[src/rtl/fetch_pkg.sv]
// Purpose: shared state encoding and default parameters for the fetch front-end.
// Latency: n/a (declarations only).
// Backpressure: n/a.
// Optional feature macro used by this slice: FETCH_BREAKPOINT_EN.
package fetch_pkg;

    localparam int DEF_PC_W     = 12;
    localparam int DEF_PC_INC   = 1;
    localparam int DEF_RESET_PC = 0;

    // ST_HALT is only reachable when FETCH_BREAKPOINT_EN is defined.
    typedef enum logic [1:0] {
        ST_IDLE  = 2'd0,
        ST_RUN   = 2'd1,
        ST_FLUSH = 2'd2,
        ST_HALT  = 2'd3
    } state_e;

endpackage

[src/rtl/fetch_if.sv]
// Purpose: fetch-to-decode handshake bundle (PC, valid, ready).
// Latency: n/a (wires only).
// Backpressure: decode drops i_ready to hold o_pc; master keeps o_pc stable while o_valid && !i_ready.
// Ports: o_pc / o_valid driven by the fetch unit (master), i_ready driven by decode (slave).
interface fetch_if #(
    parameter int PC_W = 12
);
    logic [PC_W-1:0] o_pc;
    logic            o_valid;
    logic            i_ready;

    modport master (output o_pc, output o_valid, input  i_ready);
    modport slave  (input  o_pc, input  o_valid, output i_ready);
endinterface

[src/rtl/fetch_bp_match.sv]
// Purpose: breakpoint comparator with a one-shot suppression armed by resume.
// Latency: combinational hit; suppression flag registered, cleared by the next PC load.
// Backpressure: none; the caller gates i_load / i_resume with stop and handshake.
// Ports: i_cand_pc is the PC about to be loaded into o_pc; o_hit flags a match on that load.
module fetch_bp_match #(
    parameter int PC_W = 12
) (
    input  logic            i_clk,
    input  logic            i_reset,
    input  logic            i_bp_en,
    input  logic [PC_W-1:0] i_bp_addr,
    input  logic [PC_W-1:0] i_cand_pc,
    input  logic            i_load,
    input  logic            i_resume,
    output logic            o_hit
);

    logic suppress_q, suppress_d;

    // After a resume the first load must not re-trigger on the same address,
    // otherwise PC_INC=0 or a wrap back onto the breakpoint would trap forever.
    always_comb begin
        suppress_d = suppress_q;
        if (i_resume) begin
            suppress_d = 1'b1;
        end else if (i_load) begin
            suppress_d = 1'b0;
        end
    end

    always_ff @(posedge i_clk or negedge i_reset) begin
        if (!i_reset) begin
            suppress_q <= 1'b0;
        end else begin
            suppress_q <= suppress_d;
        end
    end

    assign o_hit = i_bp_en && (i_cand_pc == i_bp_addr) && !suppress_q;

endmodule

[src/rtl/fetch_unit.sv]
// Purpose: parametrised PC generator / one-stage fetch pipeline feeding decode.
// Latency: first valid PC one cycle after reset release; redirect-to-valid-target two cycles.
// Backpressure: o_pc, r_pc and o_valid hold while o_valid && !i_ready; i_stop freezes everything.
// Ports: i_clk, i_reset (async active-low), i_stop, i_redirect, i_target, dec (fetch_if.master:
//        o_pc, o_valid, i_ready), o_state (debug). With FETCH_BREAKPOINT_EN defined also
//        i_bp_en, i_bp_addr, i_resume, o_halted.
module fetch_unit
    import fetch_pkg::*;
#(
    parameter int PC_W     = DEF_PC_W,
    parameter int PC_INC   = DEF_PC_INC,
    parameter int RESET_PC = DEF_RESET_PC
) (
    input  logic            i_clk,
    input  logic            i_reset,
    input  logic            i_stop,
    input  logic            i_redirect,
    input  logic [PC_W-1:0] i_target,
`ifdef FETCH_BREAKPOINT_EN
    input  logic            i_bp_en,
    input  logic [PC_W-1:0] i_bp_addr,
    input  logic            i_resume,
    output logic            o_halted,
`endif
    fetch_if.master         dec,
    output logic [1:0]      o_state
);

    localparam logic [PC_W-1:0] RST_V = PC_W'(RESET_PC);
    localparam logic [PC_W-1:0] INC_V = PC_W'(PC_INC);

    state_e          state_q, state_d;
    logic [PC_W-1:0] r_pc_q, r_pc_d;
    logic [PC_W-1:0] o_pc_q, o_pc_d;
    logic            o_valid_q, o_valid_d;
    // Set when the PC now in o_pc matched the breakpoint; halt happens on its acceptance.
    logic            bp_pend_q, bp_pend_d;

    logic load;
    logic halt_go;
    logic resume_go;
    logic bp_hit;
    logic resume_in;

`ifdef FETCH_BREAKPOINT_EN
    assign resume_in = i_resume;

    fetch_bp_match #(.PC_W(PC_W)) u_bp_match (
        .i_clk     (i_clk),
        .i_reset   (i_reset),
        .i_bp_en   (i_bp_en),
        .i_bp_addr (i_bp_addr),
        .i_cand_pc (r_pc_q),
        .i_load    (load),
        .i_resume  (resume_go),
        .o_hit     (bp_hit)
    );

    assign o_halted = (state_q == ST_HALT);
`else
    assign resume_in = 1'b0;
    assign bp_hit    = 1'b0;
`endif

    always_comb begin
        state_d   = state_q;
        r_pc_d    = r_pc_q;
        o_pc_d    = o_pc_q;
        o_valid_d = o_valid_q;
        bp_pend_d = bp_pend_q;
        load      = 1'b0;
        halt_go   = 1'b0;
        resume_go = 1'b0;

        if (!i_stop) begin
            if (i_redirect) begin
                // In-flight PC is dropped regardless of i_ready.
                o_valid_d = 1'b0;
                r_pc_d    = i_target;
                bp_pend_d = 1'b0;
                state_d   = ST_FLUSH;
            end else begin
                unique case (state_q)
                    ST_IDLE, ST_FLUSH: load = 1'b1;
                    ST_RUN: begin
                        if (!o_valid_q || dec.i_ready) begin
                            if (o_valid_q && bp_pend_q) begin
                                halt_go = 1'b1;
                            end else begin
                                load = 1'b1;
                            end
                        end
                    end
                    ST_HALT: resume_go = resume_in;
                    default: ;
                endcase

                if (load) begin
                    o_pc_d    = r_pc_q;
                    r_pc_d    = r_pc_q + INC_V;
                    o_valid_d = 1'b1;
                    bp_pend_d = bp_hit;
                    state_d   = ST_RUN;
                end
                if (halt_go) begin
                    o_valid_d = 1'b0;
                    bp_pend_d = 1'b0;
                    state_d   = ST_HALT;
                end
                if (resume_go) begin
                    state_d = ST_RUN;
                end
            end
        end
    end

    always_ff @(posedge i_clk or negedge i_reset) begin
        if (!i_reset) begin
            state_q   <= ST_IDLE;
            r_pc_q    <= RST_V;
            o_pc_q    <= RST_V;
            o_valid_q <= 1'b0;
            bp_pend_q <= 1'b0;
        end else begin
            state_q   <= state_d;
            r_pc_q    <= r_pc_d;
            o_pc_q    <= o_pc_d;
            o_valid_q <= o_valid_d;
            bp_pend_q <= bp_pend_d;
        end
    end

    assign dec.o_pc    = o_pc_q;
    assign dec.o_valid = o_valid_q;
    assign o_state     = state_q;

endmodule

[src/flat_wrapper.sv]
// flat-port wrapper written by rule: the top's interface ports become plain ports
module fetch_unit_flat import fetch_pkg::*;
#(
    parameter int PC_W     = DEF_PC_W,
    parameter int PC_INC   = DEF_PC_INC,
    parameter int RESET_PC = DEF_RESET_PC
)
  (i_clk, i_reset, i_stop, i_redirect, i_target, o_state, dec_o_pc, dec_o_valid, dec_i_ready);
  fetch_if #(.PC_W(PC_W)) dec_i ();
  input  logic i_clk;
  input  logic i_reset;
  input  logic i_stop;
  input  logic i_redirect;
  input  logic [PC_W-1:0] i_target;
  output logic [1:0] o_state;
  output wire logic [$bits(dec_i.o_pc)-1:0] dec_o_pc;
  output wire logic [$bits(dec_i.o_valid)-1:0] dec_o_valid;
  input wire logic [$bits(dec_i.i_ready)-1:0] dec_i_ready;
  assign dec_o_pc = dec_i.o_pc;
  assign dec_o_valid = dec_i.o_valid;
  assign dec_i.i_ready = dec_i_ready;
  fetch_unit #(.PC_W(PC_W), .PC_INC(PC_INC), .RESET_PC(RESET_PC)) u_core (.i_clk(i_clk), .i_reset(i_reset), .i_stop(i_stop), .i_redirect(i_redirect), .i_target(i_target), .dec(dec_i), .o_state(o_state));
endmodule
[config.mk]
export PLATFORM = asap7
export DESIGN_NAME = fetch_unit_flat
export DESIGN_NICKNAME = d
export VERILOG_FILES = /design/src/rtl/fetch_pkg.sv /design/src/rtl/fetch_if.sv /design/src/rtl/fetch_bp_match.sv /design/src/rtl/fetch_unit.sv /design/src/flat_wrapper.sv
export SDC_FILE = /design/constraint.sdc
export NUM_CORES = 1
export LEC_CHECK = 0
export BUFFER_PORTS_ARGS = -buffer_cell BUFx3_ASAP7_75t_R
export CORE_UTILIZATION = 32
export CORNER = TC
export CTS_BUF_LIST = BUFx2_ASAP7_75t_R
export CTS_CLUSTER_SIZE = 25
export DETAILED_ROUTE_END_ITERATION = 7
export HOLD_SLACK_MARGIN = 5.0
export SYNTH_ARGS = -nofsm -noshare
export SYNTH_HDL_FRONTEND = slang
export SYNTH_SLANG_ARGS = --single-unit
[constraint.sdc]
# times in ps, capacitances in fF
create_clock -name i_clk -period 350 [get_ports i_clk]
set_input_delay 0 -clock i_clk [delete_from_list [all_inputs] [get_ports i_clk]]
set_output_delay 0 -clock i_clk [all_outputs]
set_load 2 [all_outputs]
[asap7_excerpts/config.mk]
# From asap7/config.mk (excerpt)
# The design's config.mk overrides what is set with ?=.
export DONT_USE_CELLS          = *x1p*_ASAP7* *xp*_ASAP7*
export DONT_USE_CELLS          += SDF* ICG*
export MIN_ROUTING_LAYER       ?= M2
export MIN_CLK_ROUTING_LAYER   ?= M4
export MAX_ROUTING_LAYER       ?= M7
[asap7_excerpts/tech.lef]
# From asap7/lef/asap7_tech_1x_201209.lef (excerpt)
LAYER M1
  TYPE ROUTING ;
  DIRECTION VERTICAL ;
  PITCH 0.036 ;
  WIDTH 0.018 ;
END M1
LAYER M2
  TYPE ROUTING ;
  DIRECTION HORIZONTAL ;
  WIDTH 0.018 ;
  PITCH 0.045 0.036 ;
END M2
LAYER M3
  TYPE ROUTING ;
  DIRECTION VERTICAL ;
  PITCH 0.036 ;
  WIDTH 0.018 ;
END M3
LAYER M4
  TYPE ROUTING ;
  DIRECTION HORIZONTAL ;
  PITCH 0.048 ;
  WIDTH 0.024 ;
END M4
LAYER M5
  TYPE ROUTING ;
  DIRECTION VERTICAL ;
  PITCH 0.048 ;
  WIDTH 0.024 ;
END M5
LAYER M6
  TYPE ROUTING ;
  DIRECTION HORIZONTAL ;
  PITCH 0.064 ;
  WIDTH 0.032 ;
END M6
LAYER M7
  TYPE ROUTING ;
  DIRECTION VERTICAL ;
  PITCH 0.064 ;
  WIDTH 0.032 ;
  TYPE ROUTING ;
  DIRECTION VERTICAL ;
END M7
# From asap7/lef/asap7sc7p5t_28_R_1x_220121a.lef (excerpt)
SITE asap7sc7p5t
  CLASS CORE ;
  SIZE 0.054 BY 0.270 ;
END asap7sc7p5t
[asap7_excerpts/setRC.tcl]
# From asap7/setRC.tcl (excerpt)
# Resistance in kohm and capacitance in fF, per um of wire. Final timing uses extracted values instead.
set_layer_rc -layer M2 -resistance 4.62311E-02 -capacitance 1.84542E-01
set_layer_rc -layer M3 -resistance 3.63251E-02 -capacitance 1.53955E-01
set_layer_rc -layer M4 -resistance 2.03083E-02 -capacitance 1.89434E-01
set_layer_rc -layer M5 -resistance 1.93005E-02 -capacitance 1.71593E-01
set_layer_rc -layer M6 -resistance 1.18619E-02 -capacitance 1.76146E-01
set_layer_rc -layer M7 -resistance 1.25311E-02 -capacitance 1.47030E-01
set_wire_rc -signal -resistance 3.23151E-02 -capacitance 1.73323E-01
set_wire_rc -clock -resistance 5.13971E-02 -capacitance 1.44549E-01
[asap7_excerpts/cells.lib]
/* An excerpt, not the whole library; the values are those that the flow read. Cells: for some kinds
   of gate, the type with the most total area after synthesis of run 1. It also covers part of the
   worst setup path after layout of run 1. Delay tables are given for some arcs of that path, cut to
   the rows and columns near its slews and loads. Further tables are examples, with their first few
   index points only. Units and nominal conditions, the same in each file, are given once. Other
   cells, attributes and tables are omitted. */
/* asap7/lib/NLDM/asap7sc7p5t_AO_RVT_TT_nldm_211120.lib.gz */
library (asap7sc7p5t_AO_RVT_TT_nldm_211120) {
  delay_model : table_lookup;
  capacitive_load_unit (1,ff);
  leakage_power_unit : "1pW";
  time_unit : "1ps";
  voltage_unit : "1V";
  nom_temperature : 25;
  nom_voltage : 0.7;
  operating_conditions (PVT_0P7V_25C) {
    process : 1;
    temperature : 25;
    voltage : 0.7;
  }
  cell (AO21x1_ASAP7_75t_R) {
    area : 0.08748;
    leakage_power () {
      value : 121.333;
    }
    pin (Y) {
      direction : output;
      function : "(A1 * A2) + (B)";
      max_capacitance : 46.08;
    }
    pin (A1) {
      direction : input;
      capacitance : 0.556025;
    }
    pin (A2) {
      direction : input;
      capacitance : 0.57002;
    }
    pin (B) {
      direction : input;
      capacitance : 0.570737;
    }
  }
}
/* asap7/lib/NLDM/asap7sc7p5t_INVBUF_RVT_TT_nldm_220122.lib.gz */
library (asap7sc7p5t_INVBUF_RVT_TT_nldm_211120) {
  lu_table_template (delay_template_7x7_x1) {
    variable_1 : input_net_transition;
    variable_2 : total_output_net_capacitance;
  }
  cell (BUFx2_ASAP7_75t_R) {
    area : 0.0729;
    pin (Y) {
      direction : output;
      function : "A";
      max_capacitance : 92.16;
      timing () {
        related_pin : "A";
        timing_sense : positive_unate;
        timing_type : combinational;
        cell_rise (delay_template_7x7_x1) {
          index_1 ("5, 10, 20, 40");
          index_2 ("1.44, 2.88");
          values ( \
            "17.1391, 20.4947", \
            "18.9382, 22.2233", \
            "22.2077, 25.515", \
            "27.6291, 31.04" \
          );
        }
      }
    }
    pin (A) {
      direction : input;
      capacitance : 0.534279;
    }
  }
  cell (INVx1_ASAP7_75t_R) {
    area : 0.04374;
    leakage_power () {
      value : 51.1588;
    }
    pin (Y) {
      direction : output;
      function : "!A";
      max_capacitance : 46.08;
    }
    pin (A) {
      direction : input;
      capacitance : 0.619928;
    }
  }
}
/* asap7/lib/NLDM/asap7sc7p5t_OA_RVT_TT_nldm_211120.lib.gz */
library (asap7sc7p5t_OA_RVT_TT_nldm_211120) {
  cell (OA21x2_ASAP7_75t_R) {
    area : 0.10206;
    leakage_power () {
      value : 177.822;
    }
    pin (Y) {
      direction : output;
      function : "(A1 * B) + (A2 * B)";
      max_capacitance : 92.16;
    }
    pin (A1) {
      direction : input;
      capacitance : 0.554684;
    }
    pin (A2) {
      direction : input;
      capacitance : 0.584891;
    }
    pin (B) {
      direction : input;
      capacitance : 0.572654;
    }
  }
}
/* asap7/lib/NLDM/asap7sc7p5t_SEQ_RVT_TT_nldm_220123.lib */
library (asap7sc7p5t_SEQ_RVT_TT_nldm_220123) {
  lu_table_template (delay_template_7x7) {
    variable_1 : input_net_transition;
    variable_2 : total_output_net_capacitance;
  }
  power_lut_template (passive_power_template_7x1) {
    variable_1 : input_transition_time;
  }
  cell (DFFASRHQNx1_ASAP7_75t_R) {
    area : 0.37908;
    leakage_power () {
      value : 288.555;
    }
    pin (QN) {
      direction : output;
      function : "IQN";
      max_capacitance : 46.08;
      timing () {
        related_pin : "CLK";
        timing_sense : non_unate;
        timing_type : rising_edge;
        cell_fall (delay_template_7x7) {
          index_1 ("40, 80, 160");
          index_2 ("2.88, 5.76");
          values ( \
            "77.9739, 91.4094", \
            "86.1947, 99.6339", \
            "97.4044, 110.844" \
          );
        }
      }
    }
    pin (CLK) {
      direction : input;
      capacitance : 0.462899;
      internal_power () {
        when : "(!D * !RESETN * !SETN * !QN)";
        rise_power (passive_power_template_7x1) {
          index_1 ("5, 10");
          values ( \
            "0.267014, 0.264108" \
          );
        }
      }
    }
    pin (D) {
      direction : input;
      capacitance : 0.561679;
    }
    pin (RESETN) {
      direction : input;
      capacitance : 0.73979;
    }
    pin (SETN) {
      direction : input;
      capacitance : 1.07945;
    }
    ff (IQN,IQNN) {
      clear : "!SETN";
      clocked_on : "CLK";
      next_state : "!D";
      preset : "!RESETN";
    }
  }
}
/* asap7/lib/NLDM/asap7sc7p5t_SIMPLE_RVT_TT_nldm_211120.lib.gz */
library (asap7sc7p5t_SIMPLE_RVT_TT_nldm_211120) {
  lu_table_template (delay_template_7x7_x1) {
    variable_1 : input_net_transition;
    variable_2 : total_output_net_capacitance;
  }
  cell (AND4x2_ASAP7_75t_R) {
    area : 0.11664;
    pin (Y) {
      direction : output;
      function : "(A * B * C * D)";
      max_capacitance : 92.16;
      timing () {
        related_pin : "A";
        timing_sense : positive_unate;
        timing_type : combinational;
        cell_rise (delay_template_7x7_x1) {
          index_1 ("10, 20, 40, 80");
          index_2 ("1.44, 2.88");
          values ( \
            "33.7858, 38.5448", \
            "36.3414, 41.0881", \
            "42.2259, 46.9299", \
            "51.1728, 55.9796" \
          );
        }
      }
    }
    pin (A) {
      direction : input;
      capacitance : 0.594102;
    }
    pin (B) {
      direction : input;
      capacitance : 0.551155;
    }
    pin (C) {
      direction : input;
      capacitance : 0.548683;
    }
    pin (D) {
      direction : input;
      capacitance : 0.565816;
    }
  }
  cell (NAND2x1_ASAP7_75t_R) {
    area : 0.08748;
    leakage_power () {
      value : 91.2355;
    }
    pin (Y) {
      direction : output;
      function : "(!A) + (!B)";
      max_capacitance : 46.08;
    }
    pin (A) {
      direction : input;
      capacitance : 0.990183;
    }
    pin (B) {
      direction : input;
      capacitance : 0.990331;
    }
  }
  cell (NAND3x1_ASAP7_75t_R) {
    area : 0.16038;
    pin (Y) {
      direction : output;
      function : "(!A) + (!B) + (!C)";
      max_capacitance : 46.08;
      timing () {
        related_pin : "C";
        timing_sense : negative_unate;
        timing_type : combinational;
        cell_rise (delay_template_7x7_x1) {
          index_1 ("10, 20, 40");
          index_2 ("0.72, 1.44");
          values ( \
            "15.9856, 19.0814", \
            "19.6811, 22.6392", \
            "26.6235, 30.1082" \
          );
        }
      }
    }
    pin (A) {
      direction : input;
      capacitance : 1.29358;
    }
    pin (B) {
      direction : input;
      capacitance : 1.26033;
    }
    pin (C) {
      direction : input;
      capacitance : 1.208;
    }
  }
  cell (OR4x1_ASAP7_75t_R) {
    area : 0.10206;
    pin (Y) {
      direction : output;
      function : "(A) + (B) + (C) + (D)";
      max_capacitance : 46.08;
      timing () {
        related_pin : "C";
        timing_sense : positive_unate;
        timing_type : combinational;
        cell_fall (delay_template_7x7_x1) {
          index_1 ("40, 80");
          index_2 ("1.44, 2.88, 5.76, 11.52");
          values ( \
            "46.9748, 53.553, 64.5761, 84.3151", \
            "53.1594, 59.9944, 71.2785, 91.1183" \
          );
        }
      }
    }
    pin (A) {
      direction : input;
      capacitance : 0.596175;
    }
    pin (B) {
      direction : input;
      capacitance : 0.551855;
    }
    pin (C) {
      direction : input;
      capacitance : 0.547777;
    }
    pin (D) {
      direction : input;
      capacitance : 0.567232;
    }
  }
  cell (OR4x2_ASAP7_75t_R) {
    area : 0.11664;
    pin (Y) {
      direction : output;
      function : "(A) + (B) + (C) + (D)";
      max_capacitance : 92.16;
      timing () {
        related_pin : "C";
        timing_sense : positive_unate;
        timing_type : combinational;
        cell_fall (delay_template_7x7_x1) {
          index_1 ("40, 80");
          index_2 ("2.88, 5.76");
          values ( \
            "56.399, 63.8025", \
            "63.4985, 71.0596" \
          );
        }
      }
    }
    pin (A) {
      direction : input;
      capacitance : 0.594252;
    }
    pin (B) {
      direction : input;
      capacitance : 0.551577;
    }
    pin (C) {
      direction : input;
      capacitance : 0.548324;
    }
    pin (D) {
      direction : input;
      capacitance : 0.565738;
    }
  }
}
## Yosys cells after proc, flatten, opt, wreduce, memory -nomap -nowiden

Index checks and enable logic that the tools add are counted.

| cells by class | value |
|---|---|
| add/sub/neg operators | 1 |
| multipliers | 0 |
| divide/modulo/power cells | 0 |
| $lt $le $gt $ge | 0 |
| equality and inequality tests | 2 |
| shift operators | 0 |
| muxes and demuxes | 24 |
| bitwise operators | 2 |
| reduce and logical (&&, ||, !) cells | 12 |

Operators with widths:

| cell | number |
|---|---|
| 12-bit two-way mux | 2 |
| 1-bit two-way mux | 17 |
| 12-bit by 1-bit adder with 12-bit output, second input constant | 1 |
| 2-bit two-way mux | 4 |
| 2-bit AND reduction | 3 |
| 4-bit nonzero test | 1 |
| 3-bit AND reduction | 1 |
| 3-bit nonzero test | 1 |
| 2-bit by 1-bit equality test with 1-bit output, second input constant | 1 |
| 2-bit equality test, second input constant | 1 |
| 2-bit logical NOT | 1 |
| 1-bit NOT | 2 |
| 1-bit one-hot mux with 2 select lines | 1 |
| 2-bit nonzero test | 1 |
| 2-bit OR reduction | 1 |
| 1-bit logical AND | 1 |
| 1-bit logical NOT | 1 |
| 1-bit logical OR | 1 |

| storage, ports and cells | value |
|---|---|
| bits in registers | 28 |
| latch bits | 0 |
| memory bits (writable) | 0 |
| memory bits (read-only) | 0 |
| input bits | 17 |
| logic and storage cells | 46 |
| memories | 0 |

## Longest topological paths before layout

Gate-level depths: netlist of run 1.

| depth | value |
|---|---|
| depth after elaboration | 10 |
| mapped depth | 5 |
| depth with buffers taken out | 4 |

## Worst setup path after synthesis of run 1

No wires, ideal clock.

| path | value |
|---|---|
| path kind | register to register |
| start point | reg u_core.r_pc_q[2] |
| end point | reg u_core.r_pc_q[9] |
| library setup time | 21.7 ps |
| arrival time | 247.1 ps |
| data required time | 328.3 ps |
| setup slack | 81.2 ps |
| stages on the path, launching flop included | 6 |
| path through | DFFASRHQNx1 OR4x1 BUFx6f OR4x2 NAND3x1 AND4x2 |

| between the ends | value |
|---|---|
| longest elaborated chain between the ends | 3 |

Ends and longest elaborated chain:

| item | RTL line | text |
|---|---|---|
| from (decl) | fetch_unit.sv:33 | `logic [PC_W-1:0] r_pc_q, r_pc_d;` |
| from (signal assigned) | fetch_unit.sv:126 | `r_pc_q <= r_pc_d;` |
| 12-bit by 1-bit adder with 12-bit output | fetch_unit.sv:100 | `r_pc_d = r_pc_q + INC_V;` |
| 12-bit two-way mux | fetch_unit.sv:98 | `if (load) begin` |
| 12-bit two-way mux | fetch_unit.sv:76 | `if (i_redirect) begin` |

No other way between the ends. The select of a mux whose other input is x is not followed.
A chain may end at the register's enable or synchronous reset.

## Final worst setup path of run 1

Ends and elaborated chain as after synthesis.

## Use of the excerpt's cells after synthesis of run 1

Instances and area:

| cell | number | area (um^2) |
|---|---|---|
| DFFASRHQNx1 | 26 | 9.856 |
| OA21x2 | 14 | 1.429 |
| INVx1 | 26 | 1.137 |
| NAND2x1 | 11 | 0.962 |
| AO21x1 | 10 | 0.875 |
| BUFx2 | 7 | 0.510 |
| OR4x1 | 3 | 0.306 |
| NAND3x1 | 1 | 0.160 |
| AND4x2 | 1 | 0.117 |
| OR4x2 | 1 | 0.117 |
| types not in the excerpt (21) | 44 | 4.972 |
| total | 144 | 20.441 |

## Cell delays on the worst setup path of the routed design of run 1

With extracted wires. A load is pins plus wire; the timer also models wire resistance, so a delay can differ from the table's value at that load.

| start of the path | value |
|---|---|
| path kind | register to register |
| clock arrival at the launching flip-flop | 52.7 ps |

Arc by arc:

| cell | pins | transitions | input wire delay (ps) | input slew (ps) | output load (fF) | cell delay (ps) |
|---|---|---|---|---|---|---|
| DFFASRHQNx1 | CLK to QN | rise to fall | 0.0 | 48.4 | 4.27 | 86.1 |
| OR4x1 | C to Y | fall to fall | 0.2 | 49.0 | 5.73 | 65.4 |
| OR4x2 | C to Y | fall to fall | 1.1 | 49.9 | 4.66 | 62.6 |
| NAND3x1 | C to Y | fall to rise | 0.3 | 30.4 | 0.93 | 24.2 |
| AND4x2 | A to Y | rise to rise | 0.1 | 25.8 | 0.64 | 35.4 |
| BUFx2 | A to Y | rise to rise | 0.0 | 13.0 | 0.71 | 18.2 |

| at the end point | value |
|---|---|
| arrival time | 346.5 ps |
| data required time | 387.4 ps |
| setup slack | 40.9 ps |

==> results.json, run 1 <==
{
  "cap_violations": 0,
  "initial_utilization_pct": 32.89,
  "start_kind": "flop",
  "rsz0062_at_grt": "no",
  "grt_max_degree": 27,
  "path_cells": "OR4x1, OR4x2, NAND3x1, AND4x2, BUFx2",
  "drcViolationCount": 0,
  "setup.worst_path.class": "reg2reg",
  "dp_hpwl_um": 290.4,
  "grt.m3_usage_pct": 9.837,
  "tns_ps": 0,
  "avgSynthCellArea_sq_um": 0.1420,
  "reg2reg_from": "u_core.r_pc_q[2]",
  "dieHeight_um": 9.992,
  "grt_pass1_vias": 1551,
  "clk_pin_slew_ps": 48,
  "die_w_um": 9.992,
  "synthTopCellsByArea": "DFFASRHQNx1 48%, OA21x2 7.0%, INVx1 5.6%",
  "drt-initial-drc-count": 19,
  "dr.pass1.iters": 2,
  "cp-end-kind": "flop",
  "busiest_layer": "M2",
  "power_mw": 0.2530,
  "yosysTopAreaCell": "DFFASRHQNx1",
  "fin_nets": 261,
  "drive_gt1_share_pct": 45.68,
  "dpl_cell_area_sq_um": 25.37,
  "ys_ff_latch": 26,
  "num_rows": 29,
  "hold_viol_final": 0,
  "gr-usage-m4_pct": 2.054,
  "dp_cells": 251,
  "htreeDepth": 1,
  "core_sq_um": 62.15,
  "post-route-cell-area_sq_um": 29.01,
  "worst-endpoint-arrival_ps": 346,
  "vias": 1646,
  "finalWirelength_um": 415,
  "finalSetupViolCount": 0,
  "fmax_mhz": 3236,
  "clock_power_share_pct": 15.2,
  "p_int_mw": 0.1661,
  "netlist_area_sq_um": 20.44,
  "seqPwrFrac_pct": 46.8,
  "clock_latency_ps": 53,
  "numPortBuffers": 31,
  "gp_congestion": 0.5122,
  "synth_cells": 144,
  "m2_usage_pct": 12.00,
  "antenna_cells": 0,
  "setup_ws_ps": 40.95,
  "grt_pass1_wl_um": 679,
  "skew_ps": 6.231,
  "sw_frac_of_total_pct": 34.34,
  "fin_util_pct": 46.68,
  "ant_nets": 0,
  "synth.distinct_cells": 31,
  "slew_viol_final": 0,
  "peakVddDrop_uv": 1865,
  "ys.warnings.count": 1,
  "cts_tree": "built",
  "worstHoldStart": "i_target[7]",
  "cpMaxStageDelayCell": "DFFASRHQNx1",
  "pwr_density_cell_mw_per_mm2": 8721,
  "async_flop_share_pct": 100.0,
  "io-pin-count": 32,
  "clock-sinks": 26,
  "worstPathMaxFanout": 7,
  "yosysSeqAreaShare_pct": 48.22,
  "cts_made_buffers": 3,
  "combPwrFrac_pct": 38.1,
  "finalCritPeriodShare_pct": 88.30,
  "cp.required_ps": 387,
  "area.growth.synth_to_final_pct": 41.94,
  "nFillCells": 361,
  "startpoint": "u_core.r_pc_q[2]",
  "cts_max_path_buffers": 2,
  "critPathMaxStageDelay_ps": 86,
  "status": "finished clean",
  "p_leak_nw": 19.68,
  "dp_slack_ps": 68.78,
  "grt_overflow": 0,
  "fin_hold_ws_ps": 6.816,
  "synth.top_cell.area_share_pct": 48.22,
  "relSlewSlack_pct": 58.93,
  "worstHoldPathType": "in2reg",
  "p_switching_mw": 0.08690,
  "ys.flop_type": "DFFASRHQNx1",
  "routed_via_density": 5.468,
  "grt_use_total_pct": 5.298,
  "worstMarginPinSlew_ps": 131.4,
  "wire_per_inst_um": 1.379,
  "min_period_ps": 309.1,
  "root_buffer": "BUFx2",
  "synthTopCellsByCount": "26 x DFFASRHQNx1, 26 x INVx1, 14 x OA21x2, 11 x NAND2x1, 10 x AO21x1",
  "dieArea_sq_um": 99.84,
  "stdcell_count": 301
}
[final cells by class]
class,count,area (sq um),area share (%)
inverter,26,1.137,3.920
tap,58,1.691,5.829
clock buffer,3,0.2187,0.7538
sequential,26,9.856,33.97
timing repair buffer,78,6.153,21.21
tie,26,1.137,3.920
multi-input combinational,83,8.748,30.15
clock inverter,1,0.07290,0.2513
[critical path: cells and delay by family (launching register included)]
family	cells	cell delay [ps]
flops	1	86
buf+inv	1	18
simple gates	4	188
[routing by layer]
layer / vias up / routed length (um) / part of all wire, %
M1: 658 / - / -
M2: 882 / 164 / 40
M3: 89 / 193 / 47
M4: 17 / 41 / 9.9
M5: 0 / 16 / 3.9
M6: 0 / 0 / 0
M7: - / 0 / 0
[sequential cells by signal, summed over array words and instances, names as in the netlist]
name and flops:
u_core.dec.o_pc 12, u_core.r_pc_q 12, u_core.o_state 2
[kinds of logic (layout without fill, tap and decap cells)]
| group | Yosys count | after routing | synth area share (%) |
|---|---|---|---|
| buffers and inverters | 34 | 108 | 8.773 |
| AOI/OAI and AO/OA | 42 | 42 | 23.18 |
| and+or+nand+nor | 40 | 40 | 18.83 |
| other | 1 | 26 | 0.2140 |
| DFF | 26 | 26 | 48.22 |
| xor gates and xnor gates | 1 | 1 | 0.7846 |
[power by group through the flow]
stage	clock, mW	combinational, mW	sequential (mW)
final	0.0384	0.0963	0.118
after global routing	0.0413	0.102	0.120
after CTS	0.0396	0.0970	0.118
after detailed placement	0	0.0850	0.121
after global placement	0	0.0849	0.121
after floorplan	0	0.0589	0.118
[layout by cell type (no fill, tap or decap), drive strengths merged, types with 3 or more instances in the layout]
cell and count:
BUF 81, INV 27, DFFASRHQN 26, TIEHI 26, OA21 14, NAND2 11, AO21 10, OR3 7
AOI21 6, AND2 6, OR4 4, OAI22 3, AND3 3
[final timing paths]
check / to / slack (ps) / depth (start not counted)
hold / removal: u_core.r_pc_q[7] / 7 / 5
min in group asynchronous: u_core.dec.o_pc[7] / 19 / 5
max in group asynchronous: u_core.dec.o_pc[3] / 300 / 5
setup / recovery: u_core.r_pc_q[9] / 41 / 5
hold reg to reg: u_core.dec.o_pc[4] / 57 / 1
setup reg to reg: u_core.r_pc_q[9] / 41 / 5
[timing repair]
action                                  CTS  global route
resized for setup                         0             0
hold buffers                             45             1
endpoints found under the setup margin    0             0
endpoints found under the hold margin    43             1
setup buffers                             0             0
Note: power is estimated with default switching activity, not from simulation.
==> run 2: changes to the inputs <==
- PLACE_DENSITY: default -> 0.55
==> run 2 against run 1 <==
Net effect: register-to-register slack better by 7 ps; first-iteration DRC count is 120% higher; critical endpoint unchanged; critical path depth stayed put; routed wire length is 0.48% lower; combinational power is 0.4% higher; die area stayed put; highest routed layer unchanged.
==> results.json, run 2 (synthesized netlist as in run 1, its figures left out) <==
{
  "drcViolationCount": 0,
  "root_buffer": "BUFx2",
  "cts_made_buffers": 3,
  "dr.pass1.iters": 4,
  "num_rows": 29,
  "clock_power_share_pct": 15.0,
  "p_switching_mw": 0.08691,
  "seqPwrFrac_pct": 46.8,
  "drive_gt1_share_pct": 45.90,
  "routed_via_density": 5.460,
  "tns_ps": 0,
  "die_w_um": 9.992,
  "start_kind": "flop",
  "dpl_cell_area_sq_um": 25.46,
  "dieArea_sq_um": 99.84,
  "gp_congestion": 0.4982,
  "cap_violations": 0,
  "cp.required_ps": 392,
  "dp_hpwl_um": 299.8,
  "cts_setup_buffers": 0,
  "grt_max_degree": 27,
  "min_period_ps": 301.9,
  "cpMaxStageDelayCell": "DFFASRHQNx1",
  "skew_ps": 5.944,
  "relSlewSlack_pct": 64.38,
  "finalCritPeriodShare_pct": 86.25,
  "regArea_sq_um": 9.856,
  "startpoint": "u_core.r_pc_q[2]",
  "worstHoldStart": "i_target[7]",
  "cts_max_path_buffers": 2,
  "vias": 1649,
  "numPortBuffers": 31,
  "nFillCells": 343,
  "reg2reg_slack_ps": 48,
  "htreeDepth": 1,
  "initial_utilization_pct": 32.89,
  "pwr_density_cell_mw_per_mm2": 8696,
  "final_common_cell": "BUFx2",
  "multiInputGateArea_sq_um": 8.748,
  "grt_use_total_pct": 5.456,
  "worst-endpoint-arrival_ps": 344,
  "cp-end-kind": "flop",
  "clk_pin_slew_ps": 47,
  "cts_tree": "built",
  "io-pin-count": 32,
  "area.growth.synth_to_final_pct": 42.37,
  "fmax_mhz": 3313,
  "finalSetupViolCount": 0,
  "core_sq_um": 62.15,
  "finalWirelength_um": 413,
  "wl_m4_um": 28,
  "cts_resized": 0,
  "fin_nets": 262,
  "drt-m2-wl_um": 166,
  "rsz0062_at_grt": "no",
  "clock-sinks": 26,
  "dr_wl_m3_um": 204,
  "combPwrFrac_pct": 38.2,
  "post-route-cell-area_sq_um": 29.10,
  "dieHeight_um": 9.992,
  "grt_pass1_wl_um": 712,
  "hold_viol_final": 0,
  "reg2reg_from": "u_core.r_pc_q[2]",
  "slew_viol_final": 0,
  "ant_nets": 0,
  "grt_pass1_vias": 1695,
  "dp_cells": 252,
  "status": "finished clean",
  "layout_common_cells": "49 x BUFx2, 33 x BUFx3, 26 x INVx1, 26 x DFFASRHQNx1, 26 x TIEHIx1",
  "peakVddDrop_uv": 1836,
  "clock_latency_ps": 52,
  "path_cells": "OR4x1, OR4x2, NAND3x1, AND4x2, BUFx2",
  "antenna_cells": 0,
  "worstHoldPathType": "in2reg",
  "setup.worst_path.class": "reg2reg",
  "stdcell_count": 302,
  "drt-initial-drc-count": 42,
  "hold_buffers": 46,
  "p_int_mw": 0.1662,
  "p_leak_nw": 19.87,
  "critPathMaxStageDelay_ps": 86,
  "wire_per_inst_um": 1.368,
  "grt_overflow": 0,
  "sw_frac_of_total_pct": 34.34,
  "worstPathMaxFanout": 7,
  "worstMarginPinSlew_ps": 114.0
}
run 2: worst max-delay path, delay by kind of cell, from the launching register on:
| kind | cells | cell delay (ps) |
|---|---|---|
| AND/OR/NAND/NOR | 4 | 186 |
| flip-flops | 1 | 86 |
| buffers and inverters | 1 | 18 |
run 2: power by group through the flow:
stage	combinational (mW)	clock [mW]	sequential (mW)
2_1_floorplan	0.0589	0	0.118
3_3_place_gp	0.0851	0	0.121
3_5_place_dp	0.0852	0	0.122
4_1_cts	0.0972	0.0388	0.119
5_1_grt	0.102	0.0406	0.120
6_report	0.0967	0.0380	0.118
run 2: metrics by stage:
step | worst slack [ps] | util, % | hold WS [ps] | total power, mW
2_1_floorplan | 81.23 | - | -21.16 | 0.1768
3_3_place_gp | 72.52 | 40.96 | 11.59 | 0.2061
3_5_place_dp | 68.49 | 40.96 | 12.44 | 0.2068
4_1_cts | 49.28 | 46.82 | 7.278 | 0.2546
5_1_grt | 40.09 | 46.82 | 5.320 | 0.2631
6_report | 48.13 | 46.82 | 7.045 | 0.2531
run 2: worst paths after layout:
kind,endpoint,depth (start not counted)
min in group asynchronous,u_core.o_state[1],5
worst min-delay path,u_core.r_pc_q[7],5
worst max-delay path,u_core.r_pc_q[9],5
max in group asynchronous,u_core.r_pc_q[8],5
worst max register to register,u_core.r_pc_q[9],5
worst min register to register,u_core.dec.o_pc[4],1
run 2: cell type report:
| class | count | share of cell area (%) |
|---|---|---|
| tie cells | 26 | 3.908 |
| repair buffers | 79 | 21.44 |
| flip-flops and latches | 26 | 33.87 |
| well taps | 58 | 5.812 |
| clock buffers | 3 | 0.7515 |
| inverters | 26 | 3.908 |
| clock inverters | 1 | 0.2505 |
| multi-input cells | 83 | 30.06 |
run 2: per-layer routing:
layer | vias up | part of all wire [%] | track usage (%)
M7 | - | 0 | 0
M6 | 0 | 0 | 0
M5 | 0 | 3.1 | 1.457
M4 | 17 | 6.8 | 2.301
M3 | 62 | 49 | 11.28
M2 | 910 | 40 | 11.39
M1 | 660 | - | -
==> run 3: changes to the inputs <==
- ABC_AREA: default -> 1
- PLACE_DENSITY: 0.55 -> 0.54
==> run 3 against run 2 <==
Net effect: first-iteration DRC count is 45% lower; worst setup slack better by 45 ps; sequential cell count stayed put; sequential power hardly changed; register-to-register slack better by 45 ps; core utilization is 0.74 points lower; largest power group is now combinational logic.
==> results.json, run 3 <==
{
  "dp_cells": 275,
  "final_common_cell": "BUFx2",
  "ys.flop_type": "DFFASRHQNx1",
  "wire_per_inst_um": 1.277,
  "peakVddDrop_uv": 1891,
  "antenna_cells": 0,
  "hold_viol_final": 0,
  "clock_latency_ps": 50,
  "die_w_um": 10.33,
  "stdcell_count": 321,
  "grt_use_total_pct": 4.919,
  "power_mw": 0.2715,
  "fmax_mhz": 3887,
  "synth_cells": 162,
  "drt-m2-wl_um": 179,
  "drive_gt1_share_pct": 39.08,
  "finalSetupViolCount": 0,
  "root_buffer": "BUFx2",
  "yosysSeqAreaShare_pct": 44.36,
  "fin_nets": 280,
  "startpoint": "u_core.r_pc_q[3]",
  "finalCritPeriodShare_pct": 73.51,
  "reg2reg_from": "u_core.r_pc_q[3]",
  "dr.pass1.iters": 2,
  "numPortBuffers": 31,
  "start_kind": "flop",
  "synthTopCellsByArea": "DFFASRHQNx1 44%, NOR2x1 9.4%, NAND2x1 6.7%",
  "cts_tree": "built",
  "ys_ff_latch": 26,
  "ant_nets": 0,
  "dieArea_sq_um": 106.8,
  "grt_overflow": 0,
  "cap_violations": 0,
  "yosysTopAreaCell": "DFFASRHQNx1",
  "highest_layer": "M5",
  "htreeDepth": 1,
  "cp-end-kind": "flop",
  "rsz0062_at_grt": "no",
  "io-pin-count": 32,
  "area.growth.synth_to_final_pct": 38.78,
  "drcViolationCount": 0,
  "cts_made_buffers": 3,
  "dp_slack_ps": 109.7,
  "worstPathMaxFanout": 5,
  "wl_m4_um": 27,
  "dr_wl_m3_um": 185,
  "layout_common_cells": "46 x BUFx2, 32 x BUFx3, 26 x INVx1, 26 x DFFASRHQNx1, 26 x TIEHIx1",
  "status": "finished clean",
  "finalWirelength_um": 410,
  "fin_util_pct": 46.08,
  "dieHeight_um": 10.33,
  "netlist_area_sq_um": 22.22,
  "setup.worst_path.class": "reg2reg",
  "clk_pin_slew_ps": 43,
  "worst-endpoint-arrival_ps": 293,
  "synth.distinct_cells": 28,
  "dp_hpwl_um": 306,
  "grt_max_degree": 27,
  "core_sq_um": 66.92,
  "worstHoldPathType": "in2async",
  "synthTopCellsByCount": "26 x DFFASRHQNx1, 26 x INVx1, 24 x NOR2x1, 17 x NAND2x1, 14 x AO21x1",
  "num_rows": 30,
  "tns_ps": 0,
  "cp.required_ps": 386,
  "initial_utilization_pct": 33.20,
  "synth.top_cell.area_share_pct": 44.36,
  "grt_pass1_vias": 1583,
  "async_flop_share_pct": 100.0,
  "slew_viol_final": 0,
  "p_leak_nw": 20.12,
  "grt_pass1_wl_um": 688,
  "cts_max_path_buffers": 2,
  "clock-sinks": 26,
  "gp_congestion": 0.5216,
  "drt-initial-drc-count": 23,
  "nFillCells": 370,
  "avgSynthCellArea_sq_um": 0.1372,
  "min_period_ps": 257.3,
  "relSlewSlack_pct": 64.63,
  "skew_ps": 4.850,
  "cts_resized": 0,
  "worstMarginPinSlew_ps": 113.2,
  "pwr_density_cell_mw_per_mm2": 8803,
  "setup_ws_ps": 92.70,
  "routed_via_density": 5.062,
  "vias": 1625,
  "ys.warnings.count": 1
}
[run 3: cell types whose count changed after synthesis, sizes merged, moves of 3 or more]
cell   before  now
NOR2        2   30
OA21       14    2
NAND2      11   18
OAI21       1    7
AO21       10   14
BUF         8    4
INV        26   30
OR4         4    0
AOI21       6    3
AOI22       1    4
[run 3: per-layer routing]
metal,vias to the layer above,global-route usage (%)
M1,676,-
M2,870,10.86
M3,61,9.524
M4,18,1.759
M5,0,1.869
M6,0,0
M7,-,0
[run 3: cells by family (layout without fill, tap and decap cells)]
group | Yosys count | after routing | share of synthesized area [%]
xor gates and xnor gates | 1 | 1 | 0.7218
other | 1 | 26 | 0.1969
buffers and inverters | 34 | 108 | 8.136
DFF | 26 | 26 | 44.36
AOI/OAI and AO/OA | 34 | 34 | 17.19
and+or+nand+nor | 66 | 66 | 29.40
[run 3: power by group]
group | total, mW | switching, mW | internal [mW]
sequential | 0.118 | 0.0176 | 0.100
combinational | 0.119 | 0.0595 | 0.0595
clock | 0.0344 | 0.0253 | 0.00903
[run 3: critical path: stages, from the launching register on]
cell and delay [ps]:
DFFASRHQNx1 93, NOR2x2 22, NAND2x2 21, NOR2x2 21, NAND3x1 21, OAI21x1 13
BUFx2 22, NOR2x2 10, BUFx2 18
[run 3: cell type report]
class	count	area, sq um	area share (%)
clock buffer	3	0.2187	0.7092
inverter	30	1.429	4.634
multi-input combinational	101	10.51	34.09
sequential	26	9.856	31.96
tap	60	1.750	5.674
tie	26	1.137	3.688
timing repair buffer	75	5.934	19.24
[run 3: metrics by stage]
step	hold WS, ps	instance area [sq um]
after global placement	12.36	27.48
after CTS	6.603	30.84
after floorplan	-21.16	23.31
final	5.457	30.84
after global routing	8.296	30.84
after detailed placement	12.76	27.48
[run 3: final timing paths]
path	cells after the start	slack, ps	endpoint
worst max-delay path	8	93	u_core.r_pc_q[10]
worst max register to register	8	93	u_core.r_pc_q[10]
worst min register to register	2	67	u_core.dec.o_pc[3]
max in group asynchronous	4	316	u_core.r_pc_q[4]
min in group i_clk	6	9	u_core.r_pc_q[9]
worst min-delay path	4	5	u_core.r_pc_q[7]
[run 3: timing repair]
item | in CTS | in global routing
hold buffers | 43 | 0
endpoints found under the setup margin | 0 | 0
setup buffers | 0 | 0
hold endpoints to repair | 41 | 0
